`src/rtl/mips_regs_pkg.sv`:
```
// Register-file geometry shared by decode, the register file and the issue scoreboard.
// Only registers 2..25 are backed by storage and so can have a write in flight.
package mips_regs_pkg;

    localparam int unsigned REG_W    = 5;
    localparam int unsigned NUM_REGS = 32;

    localparam logic [REG_W-1:0] REG_ZERO      = 5'd0;
    localparam logic [REG_W-1:0] REG_AT        = 5'd1;
    localparam logic [REG_W-1:0] REG_LAST_IMPL = 5'd25;

    function automatic logic is_trackable(input logic [REG_W-1:0] idx);
        return (idx > REG_AT) && (idx <= REG_LAST_IMPL);
    endfunction

endpackage

```
`src/rtl/sat_counter.sv`:
```
// Saturating up-counter with synchronous clear; holds at all-ones instead of wrapping.
module sat_counter #(
    parameter int unsigned W = 16
) (
    input  logic         clk,
    input  logic         rst_n,
    input  logic         inc,
    input  logic         clr,
    output logic [W-1:0] cnt
);

    logic [W-1:0] r_cnt;

    always_ff @(posedge clk or negedge rst_n) begin
        if (!rst_n) begin
            r_cnt <= '0;
        end else if (clr) begin
            r_cnt <= '0;
        end else if (inc && (r_cnt != '1)) begin
            r_cnt <= r_cnt + 1'b1;
        end
    end

    assign cnt = r_cnt;

endmodule

```
`src/rtl/reg_scoreboard.sv`:
```
// Issue-stage scoreboard: tracks registers with a write in flight and stalls decode on
// RAW/WAW hazards or when the number of outstanding writes reaches MAX_PEND.
module reg_scoreboard
    import mips_regs_pkg::*;
#(
    parameter int unsigned MAX_PEND  = 3,
    parameter bit          WB_BYPASS = 1'b0,
    parameter int unsigned CNT_W     = 16
) (
    input  logic               clk,
    input  logic               rst_n,
    input  logic               id_valid,
    input  logic [REG_W-1:0]   id_rs,
    input  logic [REG_W-1:0]   id_rt,
    input  logic               id_use_rs,
    input  logic               id_use_rt,
    input  logic               id_wr_en,
    input  logic [REG_W-1:0]   id_wr_reg,
    output logic               id_stall,
    input  logic               wb_valid,
    input  logic [REG_W-1:0]   wb_reg,
    input  logic               flush,
    output logic [NUM_REGS-1:0] busy,
    output logic [4:0]         pend_cnt,
    output logic [CNT_W-1:0]   stall_cnt,
    output logic               err_spurious
);

    localparam logic [4:0] MAX_PEND_C = 5'(MAX_PEND);

    logic [NUM_REGS-1:0] r_busy;
    logic [NUM_REGS-1:0] w_busy_d;
    logic [4:0]          r_pend_cnt;
    logic [4:0]          w_pend_d;
    logic                r_err;

    logic w_wr_track;
    logic w_clr;
    logic w_spurious;
    logic w_raw_rs;
    logic w_raw_rt;
    logic w_waw;
    logic w_full;
    logic w_issue;

    assign w_wr_track = id_wr_en & is_trackable(id_wr_reg);
    assign w_clr      = wb_valid & is_trackable(wb_reg) & r_busy[wb_reg];
    assign w_spurious = wb_valid & is_trackable(wb_reg) & ~r_busy[wb_reg];

    // With forwarding, a source retiring this cycle can be read without waiting.
    assign w_raw_rs = id_use_rs & r_busy[id_rs] & ~(WB_BYPASS & wb_valid & (wb_reg == id_rs));
    assign w_raw_rt = id_use_rt & r_busy[id_rt] & ~(WB_BYPASS & wb_valid & (wb_reg == id_rt));
    assign w_waw    = w_wr_track & r_busy[id_wr_reg];
    assign w_full   = w_wr_track & (r_pend_cnt == MAX_PEND_C) & ~w_clr;

    assign id_stall = id_valid & (w_raw_rs | w_raw_rt | w_waw | w_full);
    assign w_issue  = id_valid & ~id_stall & w_wr_track;

    always_comb begin
        w_busy_d = r_busy;
        w_pend_d = r_pend_cnt;
        if (w_issue) begin
            w_busy_d[id_wr_reg] = 1'b1;
        end
        if (w_clr) begin
            w_busy_d[wb_reg] = 1'b0;
        end
        case ({w_issue, w_clr})
            2'b10:   w_pend_d = r_pend_cnt + 5'd1;
            2'b01:   w_pend_d = r_pend_cnt - 5'd1;
            default: w_pend_d = r_pend_cnt;
        endcase
        if (flush) begin
            w_busy_d = '0;
            w_pend_d = '0;
        end
    end

    always_ff @(posedge clk or negedge rst_n) begin
        if (!rst_n) begin
            r_busy     <= '0;
            r_pend_cnt <= '0;
            r_err      <= 1'b0;
        end else begin
            r_busy     <= w_busy_d;
            r_pend_cnt <= w_pend_d;
            if (w_spurious) begin
                r_err <= 1'b1;
            end
        end
    end

    sat_counter #(
        .W(CNT_W)
    ) u_stall_cnt (
        .clk  (clk),
        .rst_n(rst_n),
        .inc  (id_valid & id_stall),
        .clr  (1'b0),
        .cnt  (stall_cnt)
    );

    assign busy         = r_busy;
    assign pend_cnt     = r_pend_cnt;
    assign err_spurious = r_err;

    a_pend_matches_busy: assert property (@(posedge clk) disable iff (!rst_n)
        (r_pend_cnt == 5'($countones(r_busy))) && (r_pend_cnt <= MAX_PEND_C));
    a_untracked_idle: assert property (@(posedge clk) disable iff (!rst_n)
        (r_busy[1:0] == 2'b00) && (r_busy[31:26] == 6'b0));

endmodule

```
`config.mk`:
```
export PLATFORM = ihp-sg13g2
export DESIGN_NAME = reg_scoreboard
export DESIGN_NICKNAME = d
export VERILOG_FILES = /design/src/rtl/mips_regs_pkg.sv /design/src/rtl/sat_counter.sv /design/src/rtl/reg_scoreboard.sv
export SDC_FILE = /design/constraint.sdc
export NUM_CORES = 1
export LEC_CHECK = 0
export BUFFER_PORTS_ARGS = -buffer_cell sg13g2_buf_2
export CAP_MARGIN = 5
export CORE_AREA = 18 18 170 128
export CTS_CLUSTER_DIAMETER = 100
export CTS_CLUSTER_SIZE = 6
export DETAILED_ROUTE_END_ITERATION = 10
export DIE_AREA = 0 0 188 146
export GPL_TIMING_DRIVEN = 0
export HOLD_SLACK_MARGIN = 0.1
export PLACE_DENSITY = 0.66
export SLEW_MARGIN = 25
export SYNTH_ARGS = -nofsm -noshare
export SYNTH_HDL_FRONTEND = slang
export SYNTH_SLANG_ARGS = --single-unit
```
`constraint.sdc`:
```
create_clock -name clk -period 4.7 [get_ports clk]
set_input_delay 0.235 -clock clk [delete_from_list [all_inputs] [get_ports clk]]
set_output_delay 0.235 -clock clk [all_outputs]
set_load 0.01 [all_outputs]
```
After elaboration in Yosys (flattened, before gate mapping) --
Cells that the tools add are included.
Storage, ports and cells: register bits 54, input port bits 28, output and inout bits 55
Cells by class: equal/unequal tests 4, add/sub/neg operators 3, muxes and demuxes 17, magnitude comparators 10, bitwise gates (word level) 22, reductions and logical operators 6
Operators with widths (count):
- $mux 32 | 3
- $and 32x32->32 | 1
- $not 32->32 | 1
- $or 32x32->32 | 1
- $lt 5x6->1 const B | 4
- $bmux 1 s5 | 4
- $add 16x1->16 const B | 1
- $ne 16x16->1 const B | 1
- $and 1x1->1 | 13
- $demux 1 s5 | 2
- $ge 5x1->1 const B | 2
- $gt 5x1->1 const B | 2
- $le 5x5->1 const B | 2
- $pmux 5 s2 | 1
- $mux 1 | 6
- $add 5x1->5 const B | 1
- $eq 5x2->1 const B | 1
- $logic_and 1x1->1 | 5
- $mux 5 | 1
- $sub 5x1->5 const B | 1
- $not 1->1 | 3
- $or 1x1->1 | 3
- $reduce_bool 3->1 | 1
- $eq 2x1->1 const B | 1
- $eq 2x2->1 const B | 1

Longest topological paths before layout --
Gate-level depths: netlist of run 1.
depth after elaboration 15, gate-level depth with buffers 13, gate-level depth less buffers 8

By module --
Synthesis of run 1 repeated with hierarchy kept, for this count alone.
Second synthesis, totals: cells, all modules 397, area, all modules 7052.6 um^2
By module, submodules not included:
- reg_scoreboard | area each 5586.5 um^2, seq. area each 1861.6 um^2, instances 1, cells an instance 308
- sat_counter | area each 1466.0 um^2, seq. area each 783.8 um^2, instances 1, cells an instance 89

Worst setup path before layout of run 1 --
OpenSTA, ideal clock, no wires.
path type in2reg, start point in wb_reg[1], end point reg u_stall_cnt.r_cnt[5] (netlist: u_stall_cnt.cnt[5]), stages 12, path buffers 4, slack 2892 ps, arrival 1684 ps, cell sequence buf_2 -> mux4_1 -> nand3b_1 -> nand4_1 -> or4_1 -> buf_2 -> a21o_1 -> a221oi_1 -> buf_2 -> buf_8 -> nand3_1 -> xnor2_1
Between the ends: word-level cells in the longest chain between the ends 10
Ends and longest elaborated chain:
- from (decl) | line reg_scoreboard.sv:21 | input logic [REG_W-1:0] wb_reg,
- $gt 5x1->1 / $le 5x5->1 (equally long branches) | line mips_regs_pkg.sv:13 | return (idx > REG_AT) && (idx <= REG_LAST_IMPL);
- $logic_and 1x1->1 | line mips_regs_pkg.sv:13
- $and 1x1->1 | line reg_scoreboard.sv:47 | assign w_clr = wb_valid & is_trackable(wb_reg) & r_busy[wb_reg];
- $and 1x1->1 (*) | line reg_scoreboard.sv:47
- $not 1->1 (*) | line reg_scoreboard.sv:54 | assign w_full = w_wr_track & (r_pend_cnt == MAX_PEND_C) & ~w_clr;
- $and 1x1->1 (*) | line reg_scoreboard.sv:54
- $or 1x1->1 (*) | line reg_scoreboard.sv:56 | assign id_stall = id_valid & (w_raw_rs | w_raw_rt | w_waw | w_full);
- $and 1x1->1 (*) | line reg_scoreboard.sv:56
- $and 1x1->1 (*) | line reg_scoreboard.sv:98 | .inc (id_valid & id_stall),
- $logic_and 1x1->1 (*) | line sat_counter.sv:19 | end else if (inc && (r_cnt != '1)) begin
- to (signal assigned) | line sat_counter.sv:20 | r_cnt <= r_cnt + 1'b1;
- to (decl) | line sat_counter.sv:12 | logic [W-1:0] r_cnt;
Mark *: on every way between the ends. The rest lies on a longest branch, timed or not. The select of a mux whose other input is x is not followed. A chain may end at the register's enable or synchronous reset.

Final worst setup path of run 1 --
start point in id_wr_reg[0], end point reg r_busy[15] (netlist: busy[15])
Between the ends: word-level cells in the longest chain between the ends 14
Ends and longest elaborated chain:
- from (decl) | line reg_scoreboard.sv:18 | input logic [REG_W-1:0] id_wr_reg,
- $gt 5x1->1 / $le 5x5->1 (equally long branches) | line mips_regs_pkg.sv:13
- $logic_and 1x1->1 | line mips_regs_pkg.sv:13
- $and 1x1->1 | line reg_scoreboard.sv:46 | assign w_wr_track = id_wr_en & is_trackable(id_wr_reg);
- $and 1x1->1 (on tied branches) | line reg_scoreboard.sv:53, reg_scoreboard.sv:54
- $or 1x1->1 / $and 1x1->1 (equally long branches) | line reg_scoreboard.sv:56, reg_scoreboard.sv:54
- $or 1x1->1 | line reg_scoreboard.sv:56
- $and 1x1->1 | line reg_scoreboard.sv:56
- $not 1->1 | line reg_scoreboard.sv:57 | assign w_issue = id_valid & ~id_stall & w_wr_track;
- $and 1x1->1 (2 in a row) | line reg_scoreboard.sv:57
- $mux 32 (*) | line reg_scoreboard.sv:62 | if (w_issue) begin
- $and 32x32->32 (no line)
- $mux 32 (*) | line reg_scoreboard.sv:65 | if (w_clr) begin
- $mux 32 (*) | line reg_scoreboard.sv:73 | if (flush) begin
- via w_busy_d[15] | line reg_scoreboard.sv:32 | logic [NUM_REGS-1:0] w_busy_d;
- to (signal assigned) | line reg_scoreboard.sv:85 | r_busy <= w_busy_d;
- to (decl) | line reg_scoreboard.sv:31 | logic [NUM_REGS-1:0] r_busy;
Mark *: on every way through the listed nets, which the timed path passes. The rest lies on a longest branch. The select of a mux whose other input is x is not followed.

==> run_results.csv, run 1 <==
group,metric,value,unit
clock_network,cts_buffer_depth,2,
die,die_area,27450,sq um
yosys,synthFlopType,"dfrbpq_1",
detailed_routing,route.metal4.wl,658,microns
detailed_routing,route.vias.total,3285,
sta,fin_skew,0.005632,ns
setup_path,crit_required,4.74,ns
setup_path,r2r_slack,2.41,ns
detailed_routing,drc,0,
clock_network,cts_tree,"done",
status,outcome,"finished clean",
yosys,yosys_warnings,1,
place,dpl.cell_count,462,
clock_network,cts_root_buf,"buf_8",
sta,rsz0062_at_grt,"no",
place,place_congestion,0.5408,
layout,final_common_cell,"buf_2",
yosys,synth.distinct_cells,39,
setup_path,cp_max_fo,8,
layout,final_cells,473,
hold_path,worstHoldPathType,"reg2reg",
clock_network,htreeDepth,3,
place,pre_cts_ws,1.905,ns
detailed_routing,wl_metal3,8573,microns
die,core,16050,sq um
die,io_pins,83,
detailed_routing,initialDrtViolationCount,267,
sta,post-route-min-period,2.645,ns
layout,final_cell_mix,"79 x buf_2, 54 x dfrbpq_1, 32 x mux4_1, 32 x a21oi_1, 31 x buf_1",
die,die_h,146,microns
clock_network,cts_buffers,9,
layout,num-nets-final,501,
die,tapCellCount,0,
detailed_routing,ant_nets,0,
layout,diodes,0,
global_routing,grt_max_degree,9,
sta,max_freq,0.3781,GHz
global_routing,antenna_found_initial,0,
sta,tns,0,ns
detailed_routing,wirelength,17270,microns
place,port_buffers,68,
layout,layout-drive-gt1-share,28.12,%
clock_network,cts_resized,0,
sta,finalHoldWorstSlack,0.2884,ns
global_routing,grt_pass1_wl,26430,microns
global_routing,globalRouteTotalUtil,8.573,%
sta,worst_slack,2.055,ns
setup_path,ff2ff_path_depth,10,
global_routing,grt.overflow.total,0,
yosys,synth_seq_area_share,37.24,%
global_routing,grt_pass1_vias,3538,
sta,tightest_slew,0.4293,ns
pwr,leakagePower,539.7,nW
sta,finalHoldViolations,0,
die,rows,28,
detailed_routing,vias_per_cell,6.945,
place,dpl.hpwl,13960,microns
sta,fin_crit_sh,56.28,%
clock_network,cts_sinks,54,
sta,drv_fanout,0,
setup_path,worstPathArrival,2.69,ns
sta,relSlewSlack,82.88,%
yosys,netlist_instances,369,
yosys,netlist_area,7103,sq um
yosys,syn_nets,397,
pwr,powerDensity,124.4,nW/um^2
yosys,syn_area_per_cell,19.25,sq um
die,start_util,44.25,%
die,die_x,188,microns
setup_path,startpoint_type,"input port",
job,drv_cap,0,
detailed_routing,wl_per_cell,36.52,microns
setup_path,crit_path_end_kind,"flop",
clock_network,clk_pin_slew,0.03,ns
clock_network,insertion_delay,0.18,ns
clock_network,cts_setup_buffers,0,
pwr,max-vdd-ir-drop,1.990,mV
layout,utilization,50.61,%
sta,setup_viol,0,
clock_network,holdBufCountCts,0,
sta,final-max-slew-violation-count,0,
yosys,synth_seq_cells,54,
detailed_routing,metal2_length,7929,microns
layout,area_growth,14.38,%
hold_path,whs_path_depth,1,
setup_path,crit_type,"in2reg",
detailed_routing,first_pass_iters,4,
layout,n_fill_cell,912,
critical path: stages:
cell	delay, ns
buf_2	0.10
buf_16	0.09
buf_1	0.25
mux4_1	0.30
mux2_1	0.13
a221oi_1	0.24
and4_1	0.21
nand3_1	0.15
buf_4	0.13
buf_1	0.17
nor4_2	0.40
a21oi_1	0.17
nor3_2	0.12
final cells by class:
| type | count | area, sq um | share of cell area (%) |
|---|---|---|---|
| Sequential cell | 54 | 2645 | 32.56 |
| Clock inverter | 2 | 10.89 | 0.1340 |
| Inverter | 7 | 38.10 | 0.4690 |
| Buffer | 32 | 437.3 | 5.382 |
| Multi-Input combinational cell | 276 | 3983 | 49.02 |
| Timing Repair Buffer | 93 | 798.3 | 9.826 |
| Clock buffer | 9 | 212.3 | 2.613 |
cells by family after synthesis:
logic type / Yosys count / synth area share (%)
AO/OA/AOI/OAI: 45 / 6.333
XOR/XNOR: 16 / 3.270
buffers and inverters: 39 / 6.692
flip-flops: 54 / 37.24
multiplexers: 50 / 21.76
AND/OR/NAND/NOR: 165 / 24.70
path summary, 6_finish.rpt:
| check | startpoint | to |
|---|---|---|
| setup / recovery | id_wr_reg[0] | busy[15]$_DFF_PN0_ |
| hold / removal | u_stall_cnt.cnt[11]$_DFFE_PN0P_ | u_stall_cnt.cnt[11]$_DFFE_PN0P_ |
| hold reg to reg | u_stall_cnt.cnt[11]$_DFFE_PN0P_ | u_stall_cnt.cnt[11]$_DFFE_PN0P_ |
| max in group asynchronous | rst_n | pend_cnt[3]$_DFFE_PN0P_ |
| min in group asynchronous | rst_n | busy[24]$_DFF_PN0_ |
| setup reg to reg | busy[27]$_DFF_PN0_ | busy[15]$_DFF_PN0_ |
through the flow:
step / area, sq um / total power, mW
final: 8125 / 1.011
after global routing: 8125 / 1.040
after floorplan: 7103 / 0.7219
after CTS: 8125 / 1.014
after global placement: 7720 / 0.7525
after detailed placement: 7902 / 0.7600
routing by layer:
metal | part of all wire [%] | global-route usage [%]
Metal3 | 50 | 14.97
Metal4 | 3.8 | 0.2456
Metal2 | 46 | 19.55
Metal5 | 0.64 | 0.05037
synth_stat cells (2+ instances only):
master         instances  share of area, %
dfrbpq_1              54                37
a21oi_1               32               4.1
mux4_1                32                17
nor2b_1               27               3.4
nor3_1                22               2.8
nor3_2                20               4.6
mux2_1                18               4.6
nand2_1               17               1.7
nor2_1                14               1.4
xnor2_1               14               2.9
and2_1                13               1.7
buf_2                 11               1.4
nand3_1               11               1.4
buf_4                  7               1.4
inv_1                  7              0.54
nor4_1                 7               1.1
and4_1                 6               1.2
buf_1                  6              0.61
buf_8                  5               1.7
nor4_2                 5               1.5
a21o_1                 4              0.72
a221oi_1               3              0.61
a22oi_1                3              0.46
and3_1                 3              0.54
nand2b_1               3              0.38
nand3b_1               3              0.54
nand4_1                3              0.46
or2_1                  3              0.38
dlygate4sd2_1          2              0.41
nand2_2                2              0.31
o21ai_1                2              0.26
or4_1                  2              0.41
xor2_1                 2              0.41
state kept, by name (all words and copies together) (netlist names):
signal / cells
u_stall_cnt.cnt: 16
err_spurious: 1
pend_cnt: 5
busy: 32
report_power, final:
part,total [mW],internal (mW),switching [mW]
Clock,0.257,0.142,0.114
Combinational,0.122,0.0629,0.0587
Sequential,0.632,0.628,0.00393
Total,1.01,0.834,0.177
Power figures use the tool's default switching activity.
==> run 2, diff against run 1 <==
- PLACE_DENSITY: 0.66 -> 0.68
- clock period: 4.7 -> 2.1 ns (I/O delays scaled with it)
==> run 2 against run 1 <==
Total power grew 120%. Clock skew is essentially flat. Global-route usage grew 0.16 points. Sequential power grew 120%. Register-to-register slack lost 2.3 ns. Final cell count grew 2.7%. Via count grew 2.0%. Largest power group unchanged. Highest routed layer unchanged.
==> run_results.csv, run 2 (same netlist as run 1, synthesis figures left out) <==
group,metric,value,unit
status,outcome,"finished clean",
pwr,pwr-share-seq,62.4,%
die,die_area,27450,sq um
die,tapCellCount,0,
hold_path,worstHoldPathType,"in2reg",
detailed_routing,wl_metal3,8611,microns
layout,largest_reg_flops,32,
sta,fin_skew,0.005725,ns
clock_network,cts_sinks,54,
setup_path,crit_family,"buffers and inverters",
detailed_routing,vias_per_cell,6.893,
layout,area_growth,16.17,%
setup_path,crit_required,2.15,ns
die,die_h,146,microns
detailed_routing,ant_nets,0,
hold_path,min_from,"flush",
pwr,leakagePower,536.5,nW
sta,tightest_slew,0.3272,ns
clock_network,clk_pin_slew,0.03,ns
detailed_routing,route.metal4.wl,511,microns
layout,layout-drive-gt1-share,29.84,%
pwr,swShare,17.48,%
sta,rsz0062_at_grt,"no",
place,place_congestion,0.5225,
pwr,combPwrFrac,12.4,%
global_routing,globalRouteTotalUtil,8.732,%
place,pre_cts_ws,-0.5399,ns
setup_path,startpoint_type,"input port",
place,postPlaceCellArea,7909,sq um
sta,max_freq,0.5005,GHz
setup_path,r2r-start,"busy[31]$_DFF_PN0_",
global_routing,grt_pass1_wl,27060,microns
detailed_routing,wirelength,17670,microns
sta,drv_fanout,0,
setup_path,worst_path_max_delay_cell,"mux4_1",
clock_network,insertion_delay,0.18,ns
detailed_routing,metal2_length,8526,microns
die,core,16050,sq um
global_routing,grt_max_degree,9,
layout,num-nets-final,514,
pwr,max-vdd-ir-drop,1.891,mV
job,drv_cap,0,
setup_path,crit_path_end_kind,"flop",
pwr,switchingPower,0.3962,mW
clock_network,cts_root_buf,"buf_8",
setup_path,cpPeakStageDelay,0.25,ns
global_routing,antenna_found_initial,0,
pwr,internal-power,1.870,mW
detailed_routing,drc,0,
place,dpl.hpwl,13750,microns
clock_network,htreeDepth,3,
sta,relSlewSlack,86.95,%
clock_network,cts_buffer_depth,2,
setup_path,crit_type,"in2reg",
sta,post-route-min-period,1.998,ns
detailed_routing,initialDrtViolationCount,371,
pwr,power_frac_clock,25.2,%
layout,fin_area,8252,sq um
clock_network,cts_buffers,9,
setup_path,startpoint,"id_wr_reg[0]",
setup_path,crit_top_cell,"buf_4",
die,die_x,188,microns
sta,setup_viol,0,
sta,fin_crit_sh,95.15,%
pwr,powerDensity,274.7,nW/um^2
global_routing,grt_pass1_vias,3649,
detailed_routing,route.vias.total,3350,
sta,finalHoldViolations,0,
setup_path,cp_cell_sequence,"buf_2, buf_16, buf_4, mux4_1, mux2_1, a221oi_1, and4_1, nand3_1, buf_4, buf_4, nor4_2, buf_2, a21oi_1, nor3_2",
layout,diodes,0,
layout,final_common_cell,"buf_2",
die,rows,28,
place,dpl.cell_count,463,
detailed_routing,first_pass_iters,4,
sta,final-max-slew-violation-count,0,
setup_path,worstPathArrival,2.05,ns
setup_path,cp_max_fo,8,
detailed_routing,wl_per_cell,36.36,microns
clock_network,cts_tree,"done",
layout,final_cells,486,
place,port_buffers,68,
sta,worst_slack,0.1018,ns
die,start_util,44.25,%
global_routing,grt.overflow.total,0,
die,io_pins,83,
layout,final_cell_mix,"89 x buf_2, 54 x dfrbpq_1, 32 x buf_1, 32 x mux4_1, 32 x a21oi_1",
clock_network,holdBufCountCts,0,
setup_path,cp_num_buf_inv,6,
-- run 2: changes by cell type in the layout (fill, tap and decap cells not counted) --
cell   change
buf_4      +2
buf_2     +10
buf_1      +1
-- run 2: final timing paths --
kind | endpoint | slack, ns | cells after the start
worst max-delay path | busy[15]$_DFF_PN0_ | 0.10 | 14
worst min-delay path | pend_cnt[0]$_DFFE_PN0P_ | 0.18 | 3
worst max register to register | busy[15]$_DFF_PN0_ | 0.14 | 11
worst min register to register | err_spurious$_DFFE_PN0P_ | 0.29 | 1
max in group asynchronous | u_stall_cnt.cnt[12]$_DFFE_PN0P_ | 1.18 | 5
min in group asynchronous | busy[3]$_DFF_PN0_ | 0.39 | 3
-- run 2: power groups by stage --
| stage | Combinational (mW) | Sequential (mW) | Clock, mW |
|---|---|---|---|
| 4_1_cts | 0.276 | 1.41 | 0.586 |
| 5_1_grt | 0.299 | 1.41 | 0.623 |
| 3_3_place_gp | 0.256 | 1.43 | 0 |
| 2_1_floorplan | 0.185 | 1.43 | 0 |
| 3_5_place_dp | 0.273 | 1.43 | 0 |
| 6_report | 0.281 | 1.41 | 0.572 |
-- run 2: through the flow --
step,setup TNS (ns),util [%],power [mW],hold WS (ns)
after CTS,0,51.14,2.276,0.1699
after detailed placement,-14.66,49.27,1.701,0.2840
final,0,51.40,2.267,0.1809
after global placement,-0.5493,48.09,1.685,0.2814
after global routing,0,51.40,2.336,0.1746
after floorplan,0,-,1.616,0.2020
-- run 2: area by class of cell --
cell class / count / area, sq um
inverter: 7 / 38.10
clock inverter: 2 / 10.89
timing repair buffer: 106 / 925.3
clock buffer: 9 / 212.3
sequential: 54 / 2645
buffer: 32 / 437.3
fill: 897 / 7802
multi-input combinational: 276 / 3983
-- run 2: worst register-to-register path: stages (launching register included) --
cell and delay [ns]:
dfrbpq_1 0.24, mux4_1 0.22, mux2_1 0.13, a221oi_1 0.21, and4_1 0.18, nand3_1 0.12, buf_4 0.12, buf_4 0.10
nor4_2 0.17, buf_2 0.16, a21oi_1 0.09, nor3_2 0.09
-- run 2: timing repair --
item / CTS / global route
setup endpoints to repair: 33 / 34
setup buffers: 8 / 4
pin swaps: 4 / 7
resized for setup: 5 / 3
gates cloned: 0 / 0
-- run 2: routing by layer --
layer   GRT usage (%)  vias to the layer above  share of wire (%)
Metal2          20.43                     1573                 48
Metal5              0                        -               0.12
Metal3          14.90                      103                 49
Metal4         0.2620                        2                2.9
Metal1              -                     1672                  -
==> run 3, diff against run 2 <==
- CORE_AREA: 18 18 170 128 -> 18 18 159 120
- DIE_AREA: 0 0 188 146 -> 0 0 177 138
- HOLD_SLACK_MARGIN: 0.1 -> 0.08
- PLACE_DENSITY: 0.68 -> 0.78
==> run 3 against run 2 <==
Utilization is 9.0 points higher. Fmax fell by 3.3%. Non-clock buffer count grew 6. Final cell count increased by 1.2%. Register-to-register slack lost 0.05 ns. Sequential share of layout area down 0.24 points. Via count is 1.6% higher. Highest routed layer unchanged.
==> run_results.csv, run 3 (same netlist as run 1, synthesis figures left out) <==
group,metric,value,unit
detailed_routing,ant_nets,0,
sta,final-max-slew-violation-count,0,
sta,finalHoldViolations,0,
clock_network,holdBufCountCts,0,
die,die_x,177,microns
clock_network,cts_sinks,54,
clock_network,cts_buffers,9,
global_routing,grt_pass1_wl,25750,microns
sta,setup_viol,0,
sta,tightest_slew,0.3130,ns
setup_path,cp_cell_sequence,"buf_2, buf_16, buf_4, mux4_1, mux2_1, a221oi_1, buf_2, and4_1, nand3_1, buf_4, buf_4, nor4_2, buf_2, a21oi_1, nor3_2",
hold_path,worstHoldPathType,"in2reg",
global_routing,antenna_found_initial,0,
detailed_routing,top_layer,"Metal5",
layout,num-nets-final,520,
clock_network,cts_tree,"done",
sta,post-route-min-period,2.067,ns
die,rows,26,
hold_path,min_from,"wb_reg[2]",
layout,fin_area,8355,sq um
sta,fin_skew,0.006860,ns
layout,largest_reg_flops,32,
layout,final_cells,492,
clock_network,htreeDepth,3,
setup_path,crit_required,2.14,ns
layout,area_growth,17.62,%
detailed_routing,vias_per_cell,6.915,
global_routing,grt_max_degree,9,
clock_network,cts_buffer_depth,2,
die,io_pins,83,
die,die_h,138,microns
setup_path,cpPeakStageDelay,0.25,ns
die,start_util,51.39,%
detailed_routing,wl_metal3,8148,microns
sta,relSlewSlack,87.52,%
layout,diodes,0,
detailed_routing,wl_per_cell,34.89,microns
layout,n_fill_cell,725,
clock_network,clk_pin_slew,0.04,ns
layout,final_common_cell,"buf_2",
setup_path,worstPathArrival,2.11,ns
place,dpl.cell_count,463,
sta,fin_crit_sh,98.42,%
status,outcome,"finished clean",
layout,layout-drive-gt1-share,30.69,%
global_routing,grt_pass1_vias,3502,
pwr,powerDensity,270.8,nW/um^2
die,core,13820,sq um
pwr,leakagePower,390.0,nW
place,port_buffers,68,
detailed_routing,metal2_length,8277,microns
setup_path,r2r-start,"busy[23]$_DFF_PN0_",
detailed_routing,route.vias.total,3402,
clock_network,insertion_delay,0.18,ns
global_routing,grt.overflow.total,0,
setup_path,startpoint_type,"input port",
pwr,p_total,2.263,mW
job,drv_cap,0,
clock_network,cts_root_buf,"buf_8",
detailed_routing,first_pass_iters,4,
setup_path,crit_path_end_kind,"flop",
detailed_routing,route.metal4.wl,717,microns
setup_path,worst_path_max_delay_cell,"mux4_1",
setup_path,cp_max_fo,8,
sta,tns,0,ns
layout,final_cell_mix,"84 x buf_2, 47 x dfrbpq_1, 39 x buf_1, 32 x mux4_1, 32 x a21oi_1",
setup_path,crit_type,"in2reg",
die,die_area,24430,sq um
place,place_congestion,0.5046,
detailed_routing,drc,0,
sta,drv_fanout,0,
place,postPlaceCellArea,7909,sq um
global_routing,globalRouteTotalUtil,9.379,%
detailed_routing,initialDrtViolationCount,255,
detailed_routing,wirelength,17160,microns
setup_path,startpoint,"id_wr_reg[0]",
pwr,max-vdd-ir-drop,2.880,mV
die,tapCellCount,0,
sta,max_freq,0.4838,GHz
place,dpl.hpwl,13470,microns
==> run 3: cell count changes in the layout (fill, tap and decap cells not counted), sizes merged <==
cell  before  now
buf      145  151
==> run 3: through the flow <==
| step | setup slack (ns) | hold WS [ns] | utilization [%] |
|---|---|---|---|
| final | 0.03320 | 0.1987 | 60.45 |
| after global routing | -0.02792 | 0.1804 | 60.45 |
| after CTS | 0.0005245 | 0.1846 | 59.83 |
| after detailed placement | -0.5994 | 0.2803 | 57.22 |
| after global placement | -0.06963 | 0.2758 | 55.85 |
| after floorplan | 0.4219 | 0.2020 | - |
==> run 3: final timing paths <==
check,to,slack (ns),cells after the start
setup / recovery,busy[22]$_DFF_PN0_,0.03,15
hold / removal,busy[24]$_DFF_PN0_,0.20,3
setup reg to reg,u_stall_cnt.cnt[5]$_DFFE_PN0P_,0.09,16
hold reg to reg,u_stall_cnt.cnt[11]$_DFFE_PN0P_,0.29,1
max in group asynchronous,busy[30]$_DFF_PN0_,1.38,4
min in group asynchronous,u_stall_cnt.cnt[2]$_DFFE_PN0P_,0.24,2
==> run 3: critical path, delay by kind of cell <==
kind | cells | cell delay (ns)
buffers and inverters | 7 | 0.81
and+or+nand+nor | 4 | 0.57
muxes | 2 | 0.37
AOI/OAI and AO/OA | 2 | 0.25
==> run 3: report_power, final <==
part	total [mW]	switching, mW	internal (mW)
Clock	0.567	0.249	0.319
Combinational	0.280	0.133	0.147
Sequential	1.41	0.00732	1.41
Total	2.26	0.389	1.87
==> run 3: what timing repair did <==
action,CTS,global route
setup buffers,10,8
endpoints found under the setup margin,34,33
resized for setup,6,10
pin swaps,5,5
==> run 3: per-layer routing <==
metal   up-vias  GRT usage [%]
Metal3      147          15.97
Metal4        2         0.1645
Metal5        -              0
Metal2     1570          21.99
Metal1     1683              -
==> run 3: area by class of cell <==
cell class	instances	area, sq um	share of cell area [%]
buffer	32	437.3	5.233
clock buffer	9	212.3	2.541
clock inverter	2	10.89	0.1303
multi-input combinational	276	3983	47.67
inverter	7	38.10	0.4560
timing repair buffer	112	1016	12.16
sequential	54	2658	31.81
